### src/rtl/instr_fetch_if.sv
`default_nettype none
// ============================================================================
// Module  : instr_fetch_if
// Brief   : ROM read port and decode-side instruction handshake of the fetch unit.
// Revision: 1.0 - initial release
// ============================================================================
interface instr_fetch_if;
  logic [31:0] rom_addr_o;
  logic        rom_cs_o;
  logic [1:0]  rom_hb_o;
  logic [31:0] rom_rdata_i;
  logic        instr_valid_o;
  logic        instr_ready_i;
  logic [31:0] instr_o;
  logic [31:0] pc_o;

  modport master (
    output rom_addr_o, rom_cs_o, rom_hb_o, instr_valid_o, instr_o, pc_o,
    input  rom_rdata_i, instr_ready_i
  );

  modport slave (
    input  rom_addr_o, rom_cs_o, rom_hb_o, instr_valid_o, instr_o, pc_o,
    output rom_rdata_i, instr_ready_i
  );
endinterface
`default_nettype wire

### src/rtl/instr_fetch.sv
`default_nettype none
// ============================================================================
// Module  : instr_fetch
// Brief   : Sequential instruction fetch into a 2-entry {pc, instr} buffer.
// Revision: 1.0 - initial release
// ============================================================================
module instr_fetch #(
  parameter logic [31:0] RESET_PC = 32'h0000_0000
) (
  input  wire logic        clk_i,
  input  wire logic        rstn_i,
  input  wire logic        en_i,
  input  wire logic        flush_i,
  input  wire logic [31:0] flush_pc_i,
  output      logic        fault_o,
  instr_fetch_if.master    bus
);

  localparam logic [1:0] S_IDLE  = 2'd0;
  localparam logic [1:0] S_RUN   = 2'd1;
  localparam logic [1:0] S_FAULT = 2'd2;

  logic [1:0]  state_q, state_d;
  logic [31:0] fetch_pc_q, fetch_pc_d;
  logic [1:0]  count_q, count_d;
  logic        rd_ptr_q, rd_ptr_d;
  logic        wr_ptr_q, wr_ptr_d;
  logic [31:0] pc_buf_q    [2];
  logic [31:0] instr_buf_q [2];

  logic fetch_active;
  logic flush_misaligned;
  logic push;
  logic pop;

  assign flush_misaligned = (flush_pc_i[1:0] != 2'b00);

  // ---------------- FSM: state register ----------------
  always_ff @(posedge clk_i or negedge rstn_i) begin
    if (!rstn_i) begin
      state_q <= S_IDLE;
    end else begin
      state_q <= state_d;
    end
  end

  // ---------------- FSM: next state ----------------
  always_comb begin
    state_d = state_q;
    if (flush_i) begin
      if (flush_misaligned) begin
        state_d = S_FAULT;
      end else begin
        state_d = en_i ? S_RUN : S_IDLE;
      end
    end else begin
      case (state_q)
        S_IDLE:  if (en_i)  state_d = S_RUN;
        S_RUN:   if (!en_i) state_d = S_IDLE;
        S_FAULT: state_d = S_FAULT;
        default: state_d = S_IDLE;
      endcase
    end
  end

  // ---------------- FSM: outputs ----------------
  always_comb begin
    fetch_active = 1'b0;
    fault_o      = 1'b0;
    case (state_q)
      S_RUN:   fetch_active = 1'b1;
      S_FAULT: fault_o      = 1'b1;
      default: ;
    endcase
  end

  // A full buffer still accepts a fetch when the head leaves in the same cycle.
  assign pop  = bus.instr_valid_o & bus.instr_ready_i;
  assign push = fetch_active & ~flush_i & ((count_q < 2'd2) | pop);

  assign bus.rom_addr_o    = fetch_pc_q;
  assign bus.rom_cs_o      = push;
  assign bus.rom_hb_o      = 2'b11;
  assign bus.instr_valid_o = (count_q != 2'd0);
  assign bus.instr_o       = instr_buf_q[rd_ptr_q];
  assign bus.pc_o          = pc_buf_q[rd_ptr_q];

  always_comb begin
    fetch_pc_d = fetch_pc_q;
    count_d    = count_q;
    rd_ptr_d   = rd_ptr_q;
    wr_ptr_d   = wr_ptr_q;
    if (flush_i) begin
      fetch_pc_d = flush_pc_i;
      count_d    = 2'd0;
      rd_ptr_d   = 1'b0;
      wr_ptr_d   = 1'b0;
    end else begin
      if (push) begin
        fetch_pc_d = fetch_pc_q + 32'd4;
        wr_ptr_d   = ~wr_ptr_q;
      end
      if (pop) begin
        rd_ptr_d = ~rd_ptr_q;
      end
      count_d = count_q + {1'b0, push} - {1'b0, pop};
    end
  end

  always_ff @(posedge clk_i or negedge rstn_i) begin
    if (!rstn_i) begin
      fetch_pc_q <= RESET_PC;
      count_q    <= 2'd0;
      rd_ptr_q   <= 1'b0;
      wr_ptr_q   <= 1'b0;
      for (int i = 0; i < 2; i++) begin
        pc_buf_q[i]    <= 32'd0;
        instr_buf_q[i] <= 32'd0;
      end
    end else begin
      fetch_pc_q <= fetch_pc_d;
      count_q    <= count_d;
      rd_ptr_q   <= rd_ptr_d;
      wr_ptr_q   <= wr_ptr_d;
      if (push) begin
        pc_buf_q[wr_ptr_q]    <= fetch_pc_q;
        instr_buf_q[wr_ptr_q] <= bus.rom_rdata_i;
      end
    end
  end

endmodule
`default_nettype wire

### src/flat_wrapper.sv
// flat-port wrapper written by rule: the top's interface ports become plain ports
module instr_fetch_flat 
#(
  parameter logic [31:0] RESET_PC = 32'h0000_0000
)
  (clk_i, rstn_i, en_i, flush_i, flush_pc_i, fault_o, bus_rom_addr_o, bus_rom_cs_o, bus_rom_hb_o, bus_instr_valid_o, bus_instr_o, bus_pc_o, bus_rom_rdata_i, bus_instr_ready_i);
  instr_fetch_if bus_i ();
  input  wire logic clk_i;
  input  wire logic rstn_i;
  input  wire logic en_i;
  input  wire logic flush_i;
  input  wire logic [31:0] flush_pc_i;
  output      logic fault_o;
  output wire logic [$bits(bus_i.rom_addr_o)-1:0] bus_rom_addr_o;
  output wire logic [$bits(bus_i.rom_cs_o)-1:0] bus_rom_cs_o;
  output wire logic [$bits(bus_i.rom_hb_o)-1:0] bus_rom_hb_o;
  output wire logic [$bits(bus_i.instr_valid_o)-1:0] bus_instr_valid_o;
  output wire logic [$bits(bus_i.instr_o)-1:0] bus_instr_o;
  output wire logic [$bits(bus_i.pc_o)-1:0] bus_pc_o;
  input wire logic [$bits(bus_i.rom_rdata_i)-1:0] bus_rom_rdata_i;
  input wire logic [$bits(bus_i.instr_ready_i)-1:0] bus_instr_ready_i;
  assign bus_rom_addr_o = bus_i.rom_addr_o;
  assign bus_rom_cs_o = bus_i.rom_cs_o;
  assign bus_rom_hb_o = bus_i.rom_hb_o;
  assign bus_instr_valid_o = bus_i.instr_valid_o;
  assign bus_instr_o = bus_i.instr_o;
  assign bus_pc_o = bus_i.pc_o;
  assign bus_i.rom_rdata_i = bus_rom_rdata_i;
  assign bus_i.instr_ready_i = bus_instr_ready_i;
  instr_fetch #(.RESET_PC(RESET_PC)) u_core (.clk_i(clk_i), .rstn_i(rstn_i), .en_i(en_i), .flush_i(flush_i), .flush_pc_i(flush_pc_i), .fault_o(fault_o), .bus(bus_i));
endmodule
### config.mk
export PLATFORM = asap7
export DESIGN_NAME = instr_fetch_flat
export DESIGN_NICKNAME = d
export VERILOG_FILES = /design/src/rtl/instr_fetch_if.sv /design/src/rtl/instr_fetch.sv /design/src/flat_wrapper.sv
export SDC_FILE = /design/constraint.sdc
export NUM_CORES = 1
export LEC_CHECK = 0
export BUFFER_PORTS_ARGS = -buffer_cell BUFx2_ASAP7_75t_R
export CORE_MARGIN = 1
export CORE_UTILIZATION = 57
export CORNER = WC
export DETAILED_ROUTE_END_ITERATION = 10
export HOLD_SLACK_MARGIN = 5.0
export PLACE_DENSITY = 0.82
export SYNTH_ARGS = -nofsm -noshare
export SYNTH_HDL_FRONTEND = slang
export SYNTH_SLANG_ARGS = --single-unit
### constraint.sdc
# times in ps, capacitances in fF
create_clock -name clk_i -period 630 [get_ports clk_i]
set_input_delay 63 -clock clk_i [delete_from_list [all_inputs] [get_ports clk_i]]
set_output_delay 63 -clock clk_i [all_outputs]
set_load 0.5 [all_outputs]
=== Yosys cells after proc, flatten, opt, wreduce, memory -nomap -nowiden ===
Index checks and enable logic that the tools add are counted.

* Multiplexer cells: 25
* $add $sub $neg: 3
* Bitwise gates (word level): 9
* Order comparisons: 4
* Eq/ne operators: 4
* Multiply operators: 0
* Divide/modulo/power cells: 0
* Shifts and indexed selects: 0
* Reduce and logical (&&, ||, !) cells: 7

{| class="wikitable"
|+ Operator list
! cell !! count
|-
| two-way mux 32 bit || 9
|-
| bitwise mux 64 bit || 2
|-
| adder 32 x 3 -> 32 bit, second input constant || 1
|-
| demux 32 bit (select 1 bit) || 1
|-
| two-way mux 2 bit || 5
|-
| nonzero test 2 bit || 4
|-
| two-way mux 1 bit || 7
|-
| != test 3 bit, second input constant || 2
|-
| case mux 2 bit (3 select lines) || 1
|-
| >= comparator 2 bit, second input constant || 2
|-
| NOT 1 -> 2 bit || 2
|-
| AND 1 bit || 3
|-
| NOT 1 bit || 3
|-
| adder 2 x 1 -> 2 bit || 1
|-
| == test 2 x 1 -> 1 bit, second input constant || 1
|-
| == test 2 bit, second input constant || 1
|-
| logical NOT 2 bit || 1
|-
| < comparator 2 x 1 -> 1 bit, second input constant || 1
|-
| < comparator 2 bit, second input constant || 1
|-
| AND reduction 2 bit || 1
|-
| subtractor 2 x 1 -> 2 bit || 1
|-
| logical AND 1 bit || 1
|-
| bitwise OR 1 bit || 1
|}

* Bits in registers: 166
* Word-level logic and storage cells: 61
* ROM bits: 0
* RAM bits: 0
* Input port bits: 69
* Memories: 0
* Bits in latches: 0
* Output and inout port bits: 101

=== Longest topological paths before layout ===
Gate-level depths: netlist of the first run.

* Depth in word-level cells: 7
* Mapped depth: 8

=== Worst setup path after synthesis of the first run ===
OpenSTA, ideal clock, no wires.

* Path type: reg2reg
* Start point: register u_core.fetch_pc_q[2], in the netlist u_core.bus.rom_addr_o[2]
* End point: register u_core.fetch_pc_q[26], in the netlist u_core.bus.rom_addr_o[26]
* Arrival time: 489.5 ps
* Path buffers: 2
* Required time: 619.4 ps
* Setup slack: 129.9 ps
* Stages on the path, launching flop included: 8
* Cells stage by stage: DFFASRHQNx1 -> OR3x1 -> BUFx2 -> OR3x1 -> OR5x1 -> OR4x1 -> OA211x2 -> BUFx6f

* Longest elaborated chain between the ends: 3

{| class="wikitable"
|+ Ends and longest elaborated chain
! what !! RTL line !! text
|-
| start: declaration || instr_fetch.sv:24 || <nowiki>logic [31:0] fetch_pc_q, fetch_pc_d;</nowiki>
|-
| start signal: assignment || instr_fetch.sv:121 || <nowiki>fetch_pc_q <= fetch_pc_d;</nowiki>
|-
| adder 32 x 3 -> 32 bit || instr_fetch.sv:100 || <nowiki>fetch_pc_d = fetch_pc_q + 32'd4;</nowiki>
|-
| two-way mux 32 bit || instr_fetch.sv:99 || <nowiki>if (push) begin</nowiki>
|-
| two-way mux 32 bit || instr_fetch.sv:93 || <nowiki>if (flush_i) begin</nowiki>
|}

No other way between the ends. The select of a mux whose other input is x is not followed.
A chain may end at the register's enable or synchronous reset.

=== Final worst setup path of the first run ===
* Start point: register u_core.rd_ptr_q
* End point: output port bus_instr_o[5]

* Longest elaborated chain between the ends: 4

{| class="wikitable"
|+ Ends and longest elaborated chain
! what !! RTL line !! text
|-
| start: declaration || instr_fetch.sv:26 || <nowiki>logic rd_ptr_q, rd_ptr_d;</nowiki>
|-
| start signal: assignment || instr_fetch.sv:123 || <nowiki>rd_ptr_q <= rd_ptr_d;</nowiki>
|-
| NOT 1 -> 2 bit (implied by the code) || instr_fetch.sv:85 || <nowiki>assign bus.instr_o = instr_buf_q[rd_ptr_q];</nowiki>
|-
| two-way mux 32 bit (implied by the code) (3 in a row) || instr_fetch.sv:85 ||
|-
| end: declaration || flat_wrapper.sv:18 || <nowiki>output wire logic [$bits(bus_i.instr_o)-1:0] bus_instr_o;</nowiki>
|}

No other way between the ends. The select of a mux whose other input is x is not followed.

==> qor.csv, run 1 <==
stage,metric,value,unit
clock_network,total number of clock tree sinks,166,
cells_and_area,share of cells above drive strength 1,0.423,
critical_path,internal reg-to-reg setup slack,88,ps
power_and_ir_drop,pwr dens,4610,mW/mm^2
critical_path,kind of critical path,reg2out,
critical_path,largest fanout on the critical path,78,
clock_network,number of buffers inserted during clock tree synthesis,17,
hold_path,Hold Path Depth,4,
timing,count of final max-slew check failures,0,
route,length of routed M4 wiring,388,um
synth,synthesized area divided by synthesized cell count,0.140,sq um
clock_network,Clock Latency Late Sink,131,ps
timing,post-route clock skew,14.0,ps
power_and_ir_drop,IR Drop Worst-Case VDD,0.00189,V
die,core box area,221,sq um
timing,Final min period,610,ps
critical_path,gate family responsible for the most delay along the worst path,flip-flops,
route,M3 wire length,1410,um
critical_path,CP Depth,4,
route,count of unresolved DRC violations after routing,0,
die,area of the die,287,sq um
grt,via count of the first global-routing pass,8962,
clock_network,root cell of the clock tree,BUFx4_ASAP7_75t_R,
timing,sum of negative setup slack,0,ps
cells_and_area,area taken by flip-flops and latches,62.9,sq um
timing,relative slew slack,0.0420,
route,antenna violation net count after detailed routing,0,
die,DIE WIDTH,16.9,um
synth,Main synth FF type,DFFASRHQNx1_ASAP7_75t_R,
timing,worst-case hold slack,13.9,ps
synth,Synth Cell Area,127,sq um
synth,share of synthesized area occupied by flip-flops and latches,0.495,
critical_path,kind of start point of the critical path,flip-flop,
hold_path,Hold Path Sink,u_core.bus.rom_addr_o[12]$_DFFE_PN0P_,
critical_path,worst r2r path cells,6,
critical_path,kind of capture point of the worst setup path,output pin,
clock_network,"CTS clk-pin slew, worst paths",27,ps
route,number of violations reported at the end of detailed-routing iteration 0,241,
critical_path,required time of the worst setup path,567,ps
timing,Least-Margin Pin Slew,307,ps
critical_path,Critical Path Max Stage Delay,121,ps
synth,synthesized instance count,906,
cells_and_area,count of fill cells added during filler insertion,1107,
route,via-per-instance ratio,6.74,
timing,number of hold violations in the final report,0,
place,RD Place Congestion,0.566,
clock_network,CTS tree,built,
timing,Final setup viols,0,
critical_path,"Slowest-stage cell, CP",DFFASRHQNx1_ASAP7_75t_R,
timing,setup slack of the critical path after layout,19.7,ps
route,number of iterations in the first detailed-routing pass,4,
cells_and_area,Final nets,1414,
clock_network,H-Tree Level Count,4,
grt,pin count of the biggest net entering global routing,79,
grt,gr usage total,0.119,
route,detailed-routing wirelength on M2,937,um
route,total routed wirelength,2820,um
power_and_ir_drop,Leak Pwr,1560,nW
critical_path,Reg2Reg Launch Point,u_core.bus.rom_addr_o[5]$_DFFE_PN0P_,
job,maximum capacitance violations,0,
place,I/O Buffers,167,
grt,grt total ovfl,0,
die,die span in y,16.9,um
critical_path,buffers and inverters on the worst path,2,
hold_path,Min-Delay Path Class,in2reg,
synth,total of warnings raised by yosys,1,
place,Final HPWL DP,1880,um
synth,"flops & latches, synth",166,
route,average detailed-routed wire length per instance,1.92,um
timing,setup repair after global routing missed its margin,no,
timing,final worst-path cycle share,0.969,
die,initial standard-cell utilization of the core,0.575,
cells_and_area,area added between synthesis and finish,27.5,%
route,via count,9898,
cells_and_area,total inserted antenna cells,0,
die,I/O pin total,170,
critical_path,endpoint of the worst register-to-register path,u_core.bus.rom_addr_o[22]$_DFFE_PN0P_,
hold_path,hold_sp,flush_pc_i[12],
die,number of standard-cell rows in the floorplan,55,
status,result of the run,"finished, final reports clean",
synth,Post-synth ARST share,1.00,
clock_network,maximum count of clock buffers along a single path,2,
synth,library cells used by synthesis,34,
grt,global-route wire length before repair,4430,um
critical_path,launch point of the critical path,u_core.rd_ptr_q$_DFFE_PN0P_,
critical_path,ordered cell list for the critical path,BUFx5 > NAND2x1 > OA21x2 > BUFx2,
place,DP Worst Slack,84.0,ps
timing,Max Freq,1640,MHz
critical_path,arrival time of data at the critical path endpoint,547,ps
cells_and_area,area of combinational cells with multiple inputs,54.5,sq um
worst max-delay path by stage:
| stage | to | slack (ps) |
|---|---|---|
| floorplan | u_core.bus.rom_addr_o[26]$_DFFE_PN0P_ | 130 |
| global placement | u_core.pc_buf_q[35]$_DFFE_PN0P_ | 95 |
| detailed placement | u_core.pc_buf_q[40]$_DFFE_PN0P_ | 84 |
| CTS | bus_rom_cs_o | 1 |
| global route | bus_rom_cs_o | 20 |
| finish | bus_instr_o[5] | 20 |
layout by cell type (no fill, tap or decap), drive strengths merged, types with 6 or more instances in the layout:
cell       instances
BUF              338
NAND2            111
OAI21              6
AO21              88
OA211             12
OR3               58
TIEHI            168
OR2                9
OR4               21
OR5                6
OA21             134
NOR2              38
DFFASRHQN        166
XNOR2              8
INV              117
AND2              48
timing repair:
action                     CTS  global route
hold endpoints to repair   163            22
hold buffers               114            14
setup buffers                0             3
setup endpoints to repair    0             1
cell type report:
class | count | share of cell area
sequential | 166 | 0.388
clock inverter | 13 | 0.0125
tap | 110 | 0.0198
tie | 168 | 0.0453
clock buffer | 19 | 0.0225
timing repair buffer | 319 | 0.147
inverter | 107 | 0.0290
multi-input combinational | 566 | 0.336
power by group:
part	switching (mW)	total, mW	internal [mW]
combinational	0.0888	0.237	0.147
clock	0.103	0.208	0.105
sequential	0.0384	0.302	0.263
total	0.230	0.747	0.515
stage by stage:
stage	util	area (sq um)	instances	power, mW
CTS	0.727	161	1451	0.745
global route	0.733	162	1468	0.771
floorplan	-	134	1073	0.458
finish	0.733	162	1468	0.747
global placement	0.663	147	1305	0.527
detailed placement	0.663	147	1305	0.530
sequential cells by signal, summed over array words and instances (netlist names):
name / count
u_core.rd_ptr_q: 1
u_core.instr_buf_q: 64
u_core.wr_ptr_q: 1
u_core.pc_buf_q: 64
u_core.count_q: 2
u_core.state_q: 2
u_core.bus.rom_addr_o: 32
worst reg2reg max path, stage delays in order, from the launching register on:
cell	delay (ps)
DFFASRHQNx1_ASAP7_75t_R	117
OR4x1_ASAP7_75t_R	87
OR3x1_ASAP7_75t_R	95
BUFx2_ASAP7_75t_R	63
OR4x2_ASAP7_75t_R	69
XNOR2x2_ASAP7_75t_R	46
AO21x1_ASAP7_75t_R	27
metal layers:
metal / global-route usage / part of all wire / vias up
M3: 0.240 / 0.50 / 770
M6: 0 / 0 / 0
M4: 0.0403 / 0.14 / 102
M7: 0 / 0 / -
M5: 0.0275 / 0.029 / 0
M1: - / - / 3684
M2: 0.277 / 0.33 / 5342
cells by family (layout without fill, tap and decap cells):
family                    after synthesis  after routing  share of synthesized area
and+or+nand+nor                       299            299                      0.213
DFF                                   166            166                      0.495
AOI/OAI and AO/OA                     259            259                      0.206
other                                   1            168                   0.000344
xor gates and xnor gates                8              8                     0.0101
buffers and inverters                 173            458                     0.0761
Yosys cell counts, types with 3 or more instances:
cell	instances	area (sq um)
AND2x2_ASAP7_75t_R	48	4.20
AND3x1_ASAP7_75t_R	5	0.437
AO21x1_ASAP7_75t_R	88	7.70
AO221x1_ASAP7_75t_R	4	0.583
AO22x1_ASAP7_75t_R	3	0.394
AOI21x1_ASAP7_75t_R	4	0.467
BUFx2_ASAP7_75t_R	62	4.52
DFFASRHQNx1_ASAP7_75t_R	166	62.9
INVx1_ASAP7_75t_R	106	4.64
NAND2x1_ASAP7_75t_R	111	9.71
NOR2x1_ASAP7_75t_R	38	3.32
OA211x2_ASAP7_75t_R	12	1.40
OA21x2_ASAP7_75t_R	134	13.7
OAI21x1_ASAP7_75t_R	6	0.700
OR2x2_ASAP7_75t_R	7	0.612
OR3x1_ASAP7_75t_R	58	5.07
OR4x1_ASAP7_75t_R	13	1.33
OR4x2_ASAP7_75t_R	8	0.933
OR5x1_ASAP7_75t_R	6	0.700
XNOR2x2_ASAP7_75t_R	8	1.28
No activity file was read; power rests on OpenSTA's default activity.
==> inputs of run 2 (changes only) <==
--- a/config.mk
+++ b/config.mk
@@ -7,11 +7,11 @@
 export LEC_CHECK = 0
 export BUFFER_PORTS_ARGS = -buffer_cell BUFx2_ASAP7_75t_R
 export CORE_MARGIN = 1
-export CORE_UTILIZATION = 57
+export CORE_UTILIZATION = 52
 export CORNER = WC
 export DETAILED_ROUTE_END_ITERATION = 10
 export HOLD_SLACK_MARGIN = 5.0
-export PLACE_DENSITY = 0.82
+export PLACE_DENSITY = 0.79
 export SYNTH_ARGS = -nofsm -noshare
 export SYNTH_HDL_FRONTEND = slang
 export SYNTH_SLANG_ARGS = --single-unit
==> constraint.sdc (replaced) <==
# times in ps, capacitances in fF
create_clock -name clk_i -period 540 [get_ports clk_i]
set_input_delay 54 -clock clk_i [delete_from_list [all_inputs] [get_ports clk_i]]
set_output_delay 54 -clock clk_i [all_outputs]
set_load 0.5 [all_outputs]
==> run 2 against run 1 <==
Non-clock buffer count grew 15. Global-route usage down 1.1 points. Sequential share of layout area is 0.19 points lower. Clock skew shrank 5.1 ps. Cell count up 1.2%. Highest routed layer unchanged. Register-to-register slack got worse by 41 ps. Clock power increased by 12%.
==> qor.csv, run 2 (synthesis gave the netlist of run 1 again) <==
stage,metric,value,unit,change
die,I/O pin total,170,,unchanged
cells_and_area,area added between synthesis and finish,28.2,%,was 27.5%
critical_path,largest fanout on the critical path,84,,was 78
timing,number of hold violations in the final report,0,,unchanged
grt,grt total ovfl,0,,unchanged
critical_path,internal reg-to-reg setup slack,48,ps,was 88 ps
die,area of the die,311,sq um,was 287 sq um
timing,Final setup viols,0,,unchanged
critical_path,endpoint of the worst register-to-register path,u_core.bus.rom_addr_o[26]$_DFFE_PN0P_,,was u_core.bus.rom_addr_o[22]$_DFFE_PN0P_
place,I/O Buffers,167,,unchanged
critical_path,ordered cell list for the critical path,BUFx6f > NAND2x1 > OA21x2 > BUFx2,,was BUFx5 > NAND2x1 > OA21x2 > BUFx2
die,initial standard-cell utilization of the core,0.529,,was 0.575
clock_network,root cell of the clock tree,BUFx4_ASAP7_75t_R,,unchanged
critical_path,buffers and inverters on the worst path,2,,unchanged
timing,Final min period,525,ps,
hold_path,Min-Delay Path Class,in2reg,,unchanged
die,number of standard-cell rows in the floorplan,57,,was 55
route,via-per-instance ratio,6.64,,was 6.74
grt,via count of the first global-routing pass,9201,,"was 8,962"
timing,setup slack of the critical path after layout,14.9,ps,was 19.7 ps
timing,Least-Margin Pin Slew,247,ps,was 307 ps
cells_and_area,share of cells above drive strength 1,0.429,,was 0.423
route,number of violations reported at the end of detailed-routing iteration 0,194,,was 241
cells_and_area,count of fill cells added during filler insertion,1228,,"was 1,107"
place,RD Place Congestion,0.572,,was 0.566
critical_path,"Slowest-stage cell, CP",DFFASRHQNx1_ASAP7_75t_R,,unchanged
timing,worst-case hold slack,9.11,ps,was 13.9 ps
place,Post-DP Area,148,sq um,was 147 sq um
place,DP Worst Slack,58.9,ps,was 84.0 ps
route,M3 wire length,1380,um,was 1410 um
place,Final HPWL DP,1850,um,was 1880 um
timing,final worst-path cycle share,0.972,,
power_and_ir_drop,Leak Pwr,1580,nW,was 1560 nW
clock_network,CTS tree,built,,unchanged
cells_and_area,total inserted antenna cells,0,,unchanged
hold_path,Hold Path Depth,4,,unchanged
clock_network,post-CTS repair timing setup buffer count,0,,unchanged
critical_path,gate family responsible for the most delay along the worst path,flip-flops,,unchanged
critical_path,Critical Path Max Stage Delay,101,ps,was 121 ps
clock_network,number of buffers inserted during clock tree synthesis,17,,unchanged
power_and_ir_drop,pwr dens,5280,mW/mm^2,was 4610 mW/mm^2
hold_path,hold_sp,bus_rom_rdata_i[22],,was flush_pc_i[12]
cells_and_area,Final nets,1429,,"was 1,414"
route,total routed wirelength,2750,um,was 2820 um
critical_path,required time of the worst setup path,486,ps,was 567 ps
critical_path,kind of capture point of the worst setup path,output pin,,unchanged
clock_network,total number of clock tree sinks,166,,unchanged
grt,global-route wire length before repair,4350,um,was 4430 um
timing,post-route clock skew,8.87,ps,was 14.0 ps
clock_network,maximum count of clock buffers along a single path,2,,unchanged
route,number of iterations in the first detailed-routing pass,4,,unchanged
critical_path,arrival time of data at the critical path endpoint,471,ps,was 547 ps
hold_path,Hold Path Sink,u_core.instr_buf_q[22]$_DFFE_PN0P_,,was u_core.bus.rom_addr_o[12]$_DFFE_PN0P_
critical_path,kind of start point of the critical path,flip-flop,,unchanged
route,length of routed M4 wiring,296,um,was 388 um
grt,gr usage total,0.108,,was 0.119
clock_network,Clock Latency Late Sink,125,ps,was 131 ps
route,count of unresolved DRC violations after routing,0,,unchanged
die,core box area,240,sq um,was 221 sq um
timing,setup repair after global routing missed its margin,no,,unchanged
timing,sum of negative setup slack,0,ps,unchanged
timing,Max Freq,1900,MHz,
power_and_ir_drop,IR Drop Worst-Case VDD,0.00197,V,was 0.00189 V
route,average detailed-routed wire length per instance,1.85,um,was 1.92 um
grt,pin count of the biggest net entering global routing,89,,was 79
cells_and_area,"most common cell after layout, fill and taps aside",BUFx2_ASAP7_75t_R,,unchanged
timing,count of final max-slew check failures,0,,unchanged
clock_network,"CTS clk-pin slew, worst paths",28,ps,was 27 ps
status,result of the run,"finished, final reports clean",,unchanged
critical_path,Reg2Reg Launch Point,u_core.bus.rom_addr_o[19]$_DFFE_PN0P_,,was u_core.bus.rom_addr_o[5]$_DFFE_PN0P_
route,via count,9868,,"was 9,898"
cells_and_area,"leading cell types in the layout, fill and taps excluded","BUFx2_ASAP7_75t_R, TIEHIx1_ASAP7_75t_R, DFFASRHQNx1_ASAP7_75t_R, OA21x2_ASAP7_75t_R, NAND2x1_ASAP7_75t_R",,unchanged
route,highest routing layer actually used,M5,,unchanged
die,DIE WIDTH,17.6,um,was 16.9 um
critical_path,worst r2r path cells,5,,was 6
cells_and_area,design area,163,sq um,was 162 sq um
critical_path,kind of critical path,reg2out,,unchanged
route,detailed-routing wirelength on M2,962,um,was 937 um
timing,relative slew slack,0.227,,was 0.0420
route,antenna violation net count after detailed routing,0,,unchanged
clock_network,H-Tree Level Count,4,,unchanged
die,die span in y,17.6,um,was 16.9 um
job,maximum capacitance violations,0,,unchanged
[run 2: cell types whose count changed in the layout (fill, tap and decap cells not counted), moves of 2 or more]
cell	delta
BUFx2_ASAP7_75t_R	+12
INVx4_ASAP7_75t_R	+5
BUFx6f_ASAP7_75t_R	+3
INVx6_ASAP7_75t_R	-3
BUFx3_ASAP7_75t_R	-2
BUFx5_ASAP7_75t_R	+2
INVx5_ASAP7_75t_R	-2
[run 2: final cells by class]
class | count | area, sq um | share of cell area
Inverter | 107 | 4.71 | 0.0289
Tap cell | 114 | 3.32 | 0.0204
Clock inverter | 12 | 1.39 | 0.00850
Clock buffer | 19 | 3.62 | 0.0222
Sequential cell | 166 | 62.9 | 0.386
Timing Repair Buffer | 334 | 25.2 | 0.154
Tie cell | 168 | 7.35 | 0.0451
Multi-Input combinational cell | 566 | 54.5 | 0.334
[run 2: report_power, final]
| part | leakage [nW] | internal, mW | switching, mW | total, mW |
|---|---|---|---|---|
| Clock | 93.7 | 0.119 | 0.115 | 0.233 |
| Combinational | 1090 | 0.173 | 0.103 | 0.277 |
| Sequential | 390 | 0.307 | 0.0420 | 0.350 |
| Total | 1580 | 0.598 | 0.260 | 0.860 |
[run 2: how the worst max path moves through the flow]
stage	cells after the start	from	end
floorplan	7	u_core.bus.rom_addr_o[2]$_DFFE_PN0P_	u_core.bus.rom_addr_o[26]$_DFFE_PN0P_
global placement	5	u_core.bus.rom_addr_o[19]$_DFFE_PN0P_	u_core.bus.rom_addr_o[26]$_DFFE_PN0P_
detailed placement	8	bus_instr_ready_i	u_core.instr_buf_q[11]$_DFFE_PN0P_
CTS	5	u_core.state_q[1]$_DFFE_PN0P_	bus_rom_cs_o
global route	4	u_core.rd_ptr_q$_DFFE_PN0P_	bus_pc_o[23]
finish	4	u_core.rd_ptr_q$_DFFE_PN0P_	bus_pc_o[23]
[run 2: worst reg2reg max path: cells and delay by family, from the launching register on]
family | cells | stage delay [ps]
flops | 1 | 114
simple gates | 4 | 311
compound gates | 1 | 55
[run 2: repair_timing]
item	CTS	global route
hold buffers	120	18
setup endpoints to repair	0	1
hold endpoints to repair	186	20
[run 2: through the flow]
| stage | total power [mW] | util | cells |
|---|---|---|---|
| 5_1_grt | 0.889 | 0.679 | 1486 |
| 3_3_place_gp | 0.615 | 0.615 | 1317 |
| 3_5_place_dp | 0.618 | 0.615 | 1317 |
| 4_1_cts | 0.861 | 0.673 | 1468 |
| 6_report | 0.860 | 0.679 | 1486 |
| 2_1_floorplan | 0.534 | - | 1073 |
[run 2: metal layers]
layer  track usage  up-vias
M7               0        -
M6               0        0
M5          0.0312        0
M4          0.0291      122
M3           0.218      658
M2           0.252     5375
M1               -     3713
==> inputs of run 3 (changes only) <==
--- a/config.mk
+++ b/config.mk
@@ -7,11 +7,11 @@
 export LEC_CHECK = 0
 export BUFFER_PORTS_ARGS = -buffer_cell BUFx2_ASAP7_75t_R
 export CORE_MARGIN = 1
-export CORE_UTILIZATION = 52
+export CORE_UTILIZATION = 57
 export CORNER = WC
 export DETAILED_ROUTE_END_ITERATION = 10
 export HOLD_SLACK_MARGIN = 5.0
-export PLACE_DENSITY = 0.79
+export PLACE_DENSITY = 0.82
 export SYNTH_ARGS = -nofsm -noshare
 export SYNTH_HDL_FRONTEND = slang
 export SYNTH_SLANG_ARGS = --single-unit
==> constraint.sdc (replaced) <==
# times in ps, capacitances in fF
create_clock -name clk_i -period 565 [get_ports clk_i]
set_input_delay 56.5 -clock clk_i [delete_from_list [all_inputs] [get_ports clk_i]]
set_output_delay 56.5 -clock clk_i [all_outputs]
set_load 0.5 [all_outputs]
==> run 3 against run 2 <==
Non-clock buffer count down 19. Worst hold slack better by 2.1 ps. Critical path type unchanged. Combinational power down 5%. Largest power group unchanged. Sequential share of layout area up 0.26 points.
==> qor.csv, run 3 (synthesis gave the netlist of run 1 again) <==
stage,metric,value,unit,change
status,result of the run,"finished, final reports clean",,unchanged
grt,global-route wire length before repair,4430,um,was 4350 um
cells_and_area,area taken by flip-flops and latches,62.9,sq um,unchanged
place,Final HPWL DP,1850,um,about the same
cells_and_area,Final nets,1410,,"was 1,429"
cells_and_area,area of combinational cells with multiple inputs,54.5,sq um,unchanged
clock_network,post-CTS repair timing setup buffer count,0,,unchanged
grt,gr usage total,0.119,,was 0.108
timing,final worst-path cycle share,0.962,,
critical_path,buffers and inverters on the worst path,4,,was 2
clock_network,root cell of the clock tree,BUFx4_ASAP7_75t_R,,unchanged
route,count of unresolved DRC violations after routing,0,,unchanged
route,antenna violation net count after detailed routing,0,,unchanged
cells_and_area,share of cells above drive strength 1,0.422,,was 0.429
cells_and_area,"number of standard cells in the layout, taps in and fillers out",1464,,"was 1,486"
cells_and_area,total inserted antenna cells,0,,unchanged
timing,setup slack of the critical path after layout,21.7,ps,was 14.9 ps
critical_path,most frequent cell on the critical path,BUFx2_ASAP7_75t_R,,
cells_and_area,"leading cell types in the layout, fill and taps excluded","BUFx2_ASAP7_75t_R, TIEHIx1_ASAP7_75t_R, DFFASRHQNx1_ASAP7_75t_R, OA21x2_ASAP7_75t_R, NAND2x1_ASAP7_75t_R",,unchanged
route,total routed wirelength,2800,um,was 2750 um
hold_path,Min-Delay Path Class,in2reg,,unchanged
clock_network,maximum count of clock buffers along a single path,2,,unchanged
route,via count,9894,,"was 9,868"
route,via-per-instance ratio,6.76,,was 6.64
clock_network,total number of clock tree sinks,166,,unchanged
clock_network,"CTS clk-pin slew, worst paths",26,ps,was 28 ps
timing,Final min period,543,ps,
die,I/O pin total,170,,unchanged
critical_path,ordered cell list for the critical path,INVx1 > OR4x2 > INVx2 > BUFx2 > BUFx2,,was BUFx6f > NAND2x1 > OA21x2 > BUFx2
timing,setup repair after global routing missed its margin,no,,unchanged
timing,number of hold violations in the final report,0,,unchanged
critical_path,kind of capture point of the worst setup path,output pin,,unchanged
timing,relative slew slack,0.381,,was 0.227
critical_path,gate family responsible for the most delay along the worst path,buffers and inverters,,was flip-flops
critical_path,kind of start point of the critical path,flip-flop,,unchanged
place,I/O Buffers,167,,unchanged
power_and_ir_drop,pwr dens,5160,mW/mm^2,was 5280 mW/mm^2
cells_and_area,area added between synthesis and finish,27.3,%,was 28.2%
die,DIE WIDTH,16.9,um,was 17.6 um
timing,Final setup viols,0,,unchanged
power_and_ir_drop,Leak Pwr,1570,nW,was 1580 nW
timing,post-route clock skew,9.01,ps,was 8.87 ps
critical_path,"Slowest-stage cell, CP",DFFASRHQNx1_ASAP7_75t_R,,unchanged
route,number of iterations in the first detailed-routing pass,4,,unchanged
cells_and_area,"most common cell after layout, fill and taps aside",BUFx2_ASAP7_75t_R,,unchanged
power_and_ir_drop,IR Drop Worst-Case VDD,0.00231,V,was 0.00197 V
die,number of standard-cell rows in the floorplan,55,,was 57
critical_path,arrival time of data at the critical path endpoint,487,ps,was 471 ps
route,average detailed-routed wire length per instance,1.91,um,was 1.85 um
route,number of violations reported at the end of detailed-routing iteration 0,205,,was 194
grt,grt total ovfl,0,,unchanged
timing,Max Freq,1840,MHz,
timing,count of final max-slew check failures,0,,unchanged
grt,pin count of the biggest net entering global routing,82,,was 89
timing,sum of negative setup slack,0,ps,unchanged
critical_path,Critical Path Max Stage Delay,94,ps,was 101 ps
place,RD Place Congestion,0.560,,was 0.572
grt,via count of the first global-routing pass,8987,,"was 9,201"
clock_network,number of buffers inserted during clock tree synthesis,17,,unchanged
timing,Least-Margin Pin Slew,198,ps,was 247 ps
clock_network,H-Tree Level Count,4,,unchanged
die,core box area,221,sq um,was 240 sq um
critical_path,required time of the worst setup path,508,ps,was 486 ps
critical_path,largest fanout on the critical path,15,,was 84
die,area of the die,287,sq um,was 311 sq um
clock_network,Clock Latency Late Sink,125,ps,about the same
die,die span in y,16.9,um,was 17.6 um
place,number of instances in the placed design,1310,,"was 1,317"
critical_path,kind of critical path,reg2out,,unchanged
die,initial standard-cell utilization of the core,0.575,,was 0.529
place,DP Worst Slack,68.1,ps,was 58.9 ps
job,maximum capacitance violations,0,,unchanged
cells_and_area,count of fill cells added during filler insertion,1090,,"was 1,228"
clock_network,CTS tree,built,,unchanged
run 3: cell types whose count changed in the layout (fill, tap and decap cells not counted):
| cell | before | now |
|---|---|---|
| BUFx5_ASAP7_75t_R | 4 | 2 |
| INVx3_ASAP7_75t_R | 1 | 2 |
| BUFx6f_ASAP7_75t_R | 5 | 6 |
| BUFx2_ASAP7_75t_R | 319 | 300 |
| INVx5_ASAP7_75t_R | 0 | 1 |
| INVx4_ASAP7_75t_R | 7 | 4 |
| BUFx10_ASAP7_75t_R | 16 | 19 |
| INVx8_ASAP7_75t_R | 1 | 0 |
| INVx6_ASAP7_75t_R | 2 | 3 |
run 3: stage by stage:
| stage | total power, mW | utilization | hold WS, ps | instance area [sq um] |
|---|---|---|---|---|
| floorplan | 0.511 | - | 28.3 | 134 |
| finish | 0.836 | 0.731 | 11.2 | 162 |
| detailed placement | 0.591 | 0.666 | 91.6 | 147 |
| global placement | 0.588 | 0.666 | 91.0 | 147 |
| global route | 0.864 | 0.731 | 5.29 | 162 |
| CTS | 0.836 | 0.729 | 5.41 | 161 |
run 3: path summary, 6_finish.rpt:
| path | startpoint | end | slack [ps] | cells past startpoint |
|---|---|---|---|---|
| max reg2reg | u_core.bus.rom_addr_o[6]$_DFFE_PN0P_ | u_core.bus.rom_addr_o[15]$_DFFE_PN0P_ | 54 | 6 |
| max in group asynchronous | rstn_i | u_core.pc_buf_q[62]$_DFFE_PN0P_ | 462 | 4 |
| max | u_core.state_q[1]$_DFFE_PN0P_ | bus_rom_cs_o | 22 | 5 |
| min reg2reg | u_core.instr_buf_q[7]$_DFFE_PN0P_ | u_core.instr_buf_q[7]$_DFFE_PN0P_ | 102 | 2 |
| min in group asynchronous | rstn_i | u_core.instr_buf_q[56]$_DFFE_PN0P_ | 18 | 4 |
| min | flush_pc_i[6] | u_core.bus.rom_addr_o[6]$_DFFE_PN0P_ | 11 | 4 |
run 3: worst min-delay path, cell delays in order:
cell and delay [ps]:
BUFx2_ASAP7_75t_R 23, BUFx2_ASAP7_75t_R 26, BUFx2_ASAP7_75t_R 26, AO21x1_ASAP7_75t_R 28
run 3: timing repair:
item                                   4_1_cts  5_1_grt
setup endpoints to repair                    0        0
hold buffers                               115        7
endpoints found under the hold margin      178        7
run 3: area by class of cell:
type	count	area share
clock buffer	21	0.0257
sequential	166	0.389
clock inverter	11	0.00784
inverter	107	0.0291
tie	168	0.0454
tap	110	0.0198
timing repair buffer	315	0.147
multi-input combinational	566	0.337
run 3: layer usage:
layer	vias to the layer above	global-route usage	wire length, um
M6	0	0	0
M2	5348	0.282	918
M3	763	0.241	1390
M5	0	0.0251	80
M7	-	0	0
M4	107	0.0381	407
M1	3676	-	-
run 3: power by group:
part | internal (mW) | leakage, nW | total [mW] | switching (mW)
Combinational | 0.164 | 1070 | 0.263 | 0.0985
Sequential | 0.294 | 390 | 0.336 | 0.0418
Clock | 0.128 | 103 | 0.237 | 0.109
Total | 0.586 | 1570 | 0.836 | 0.249
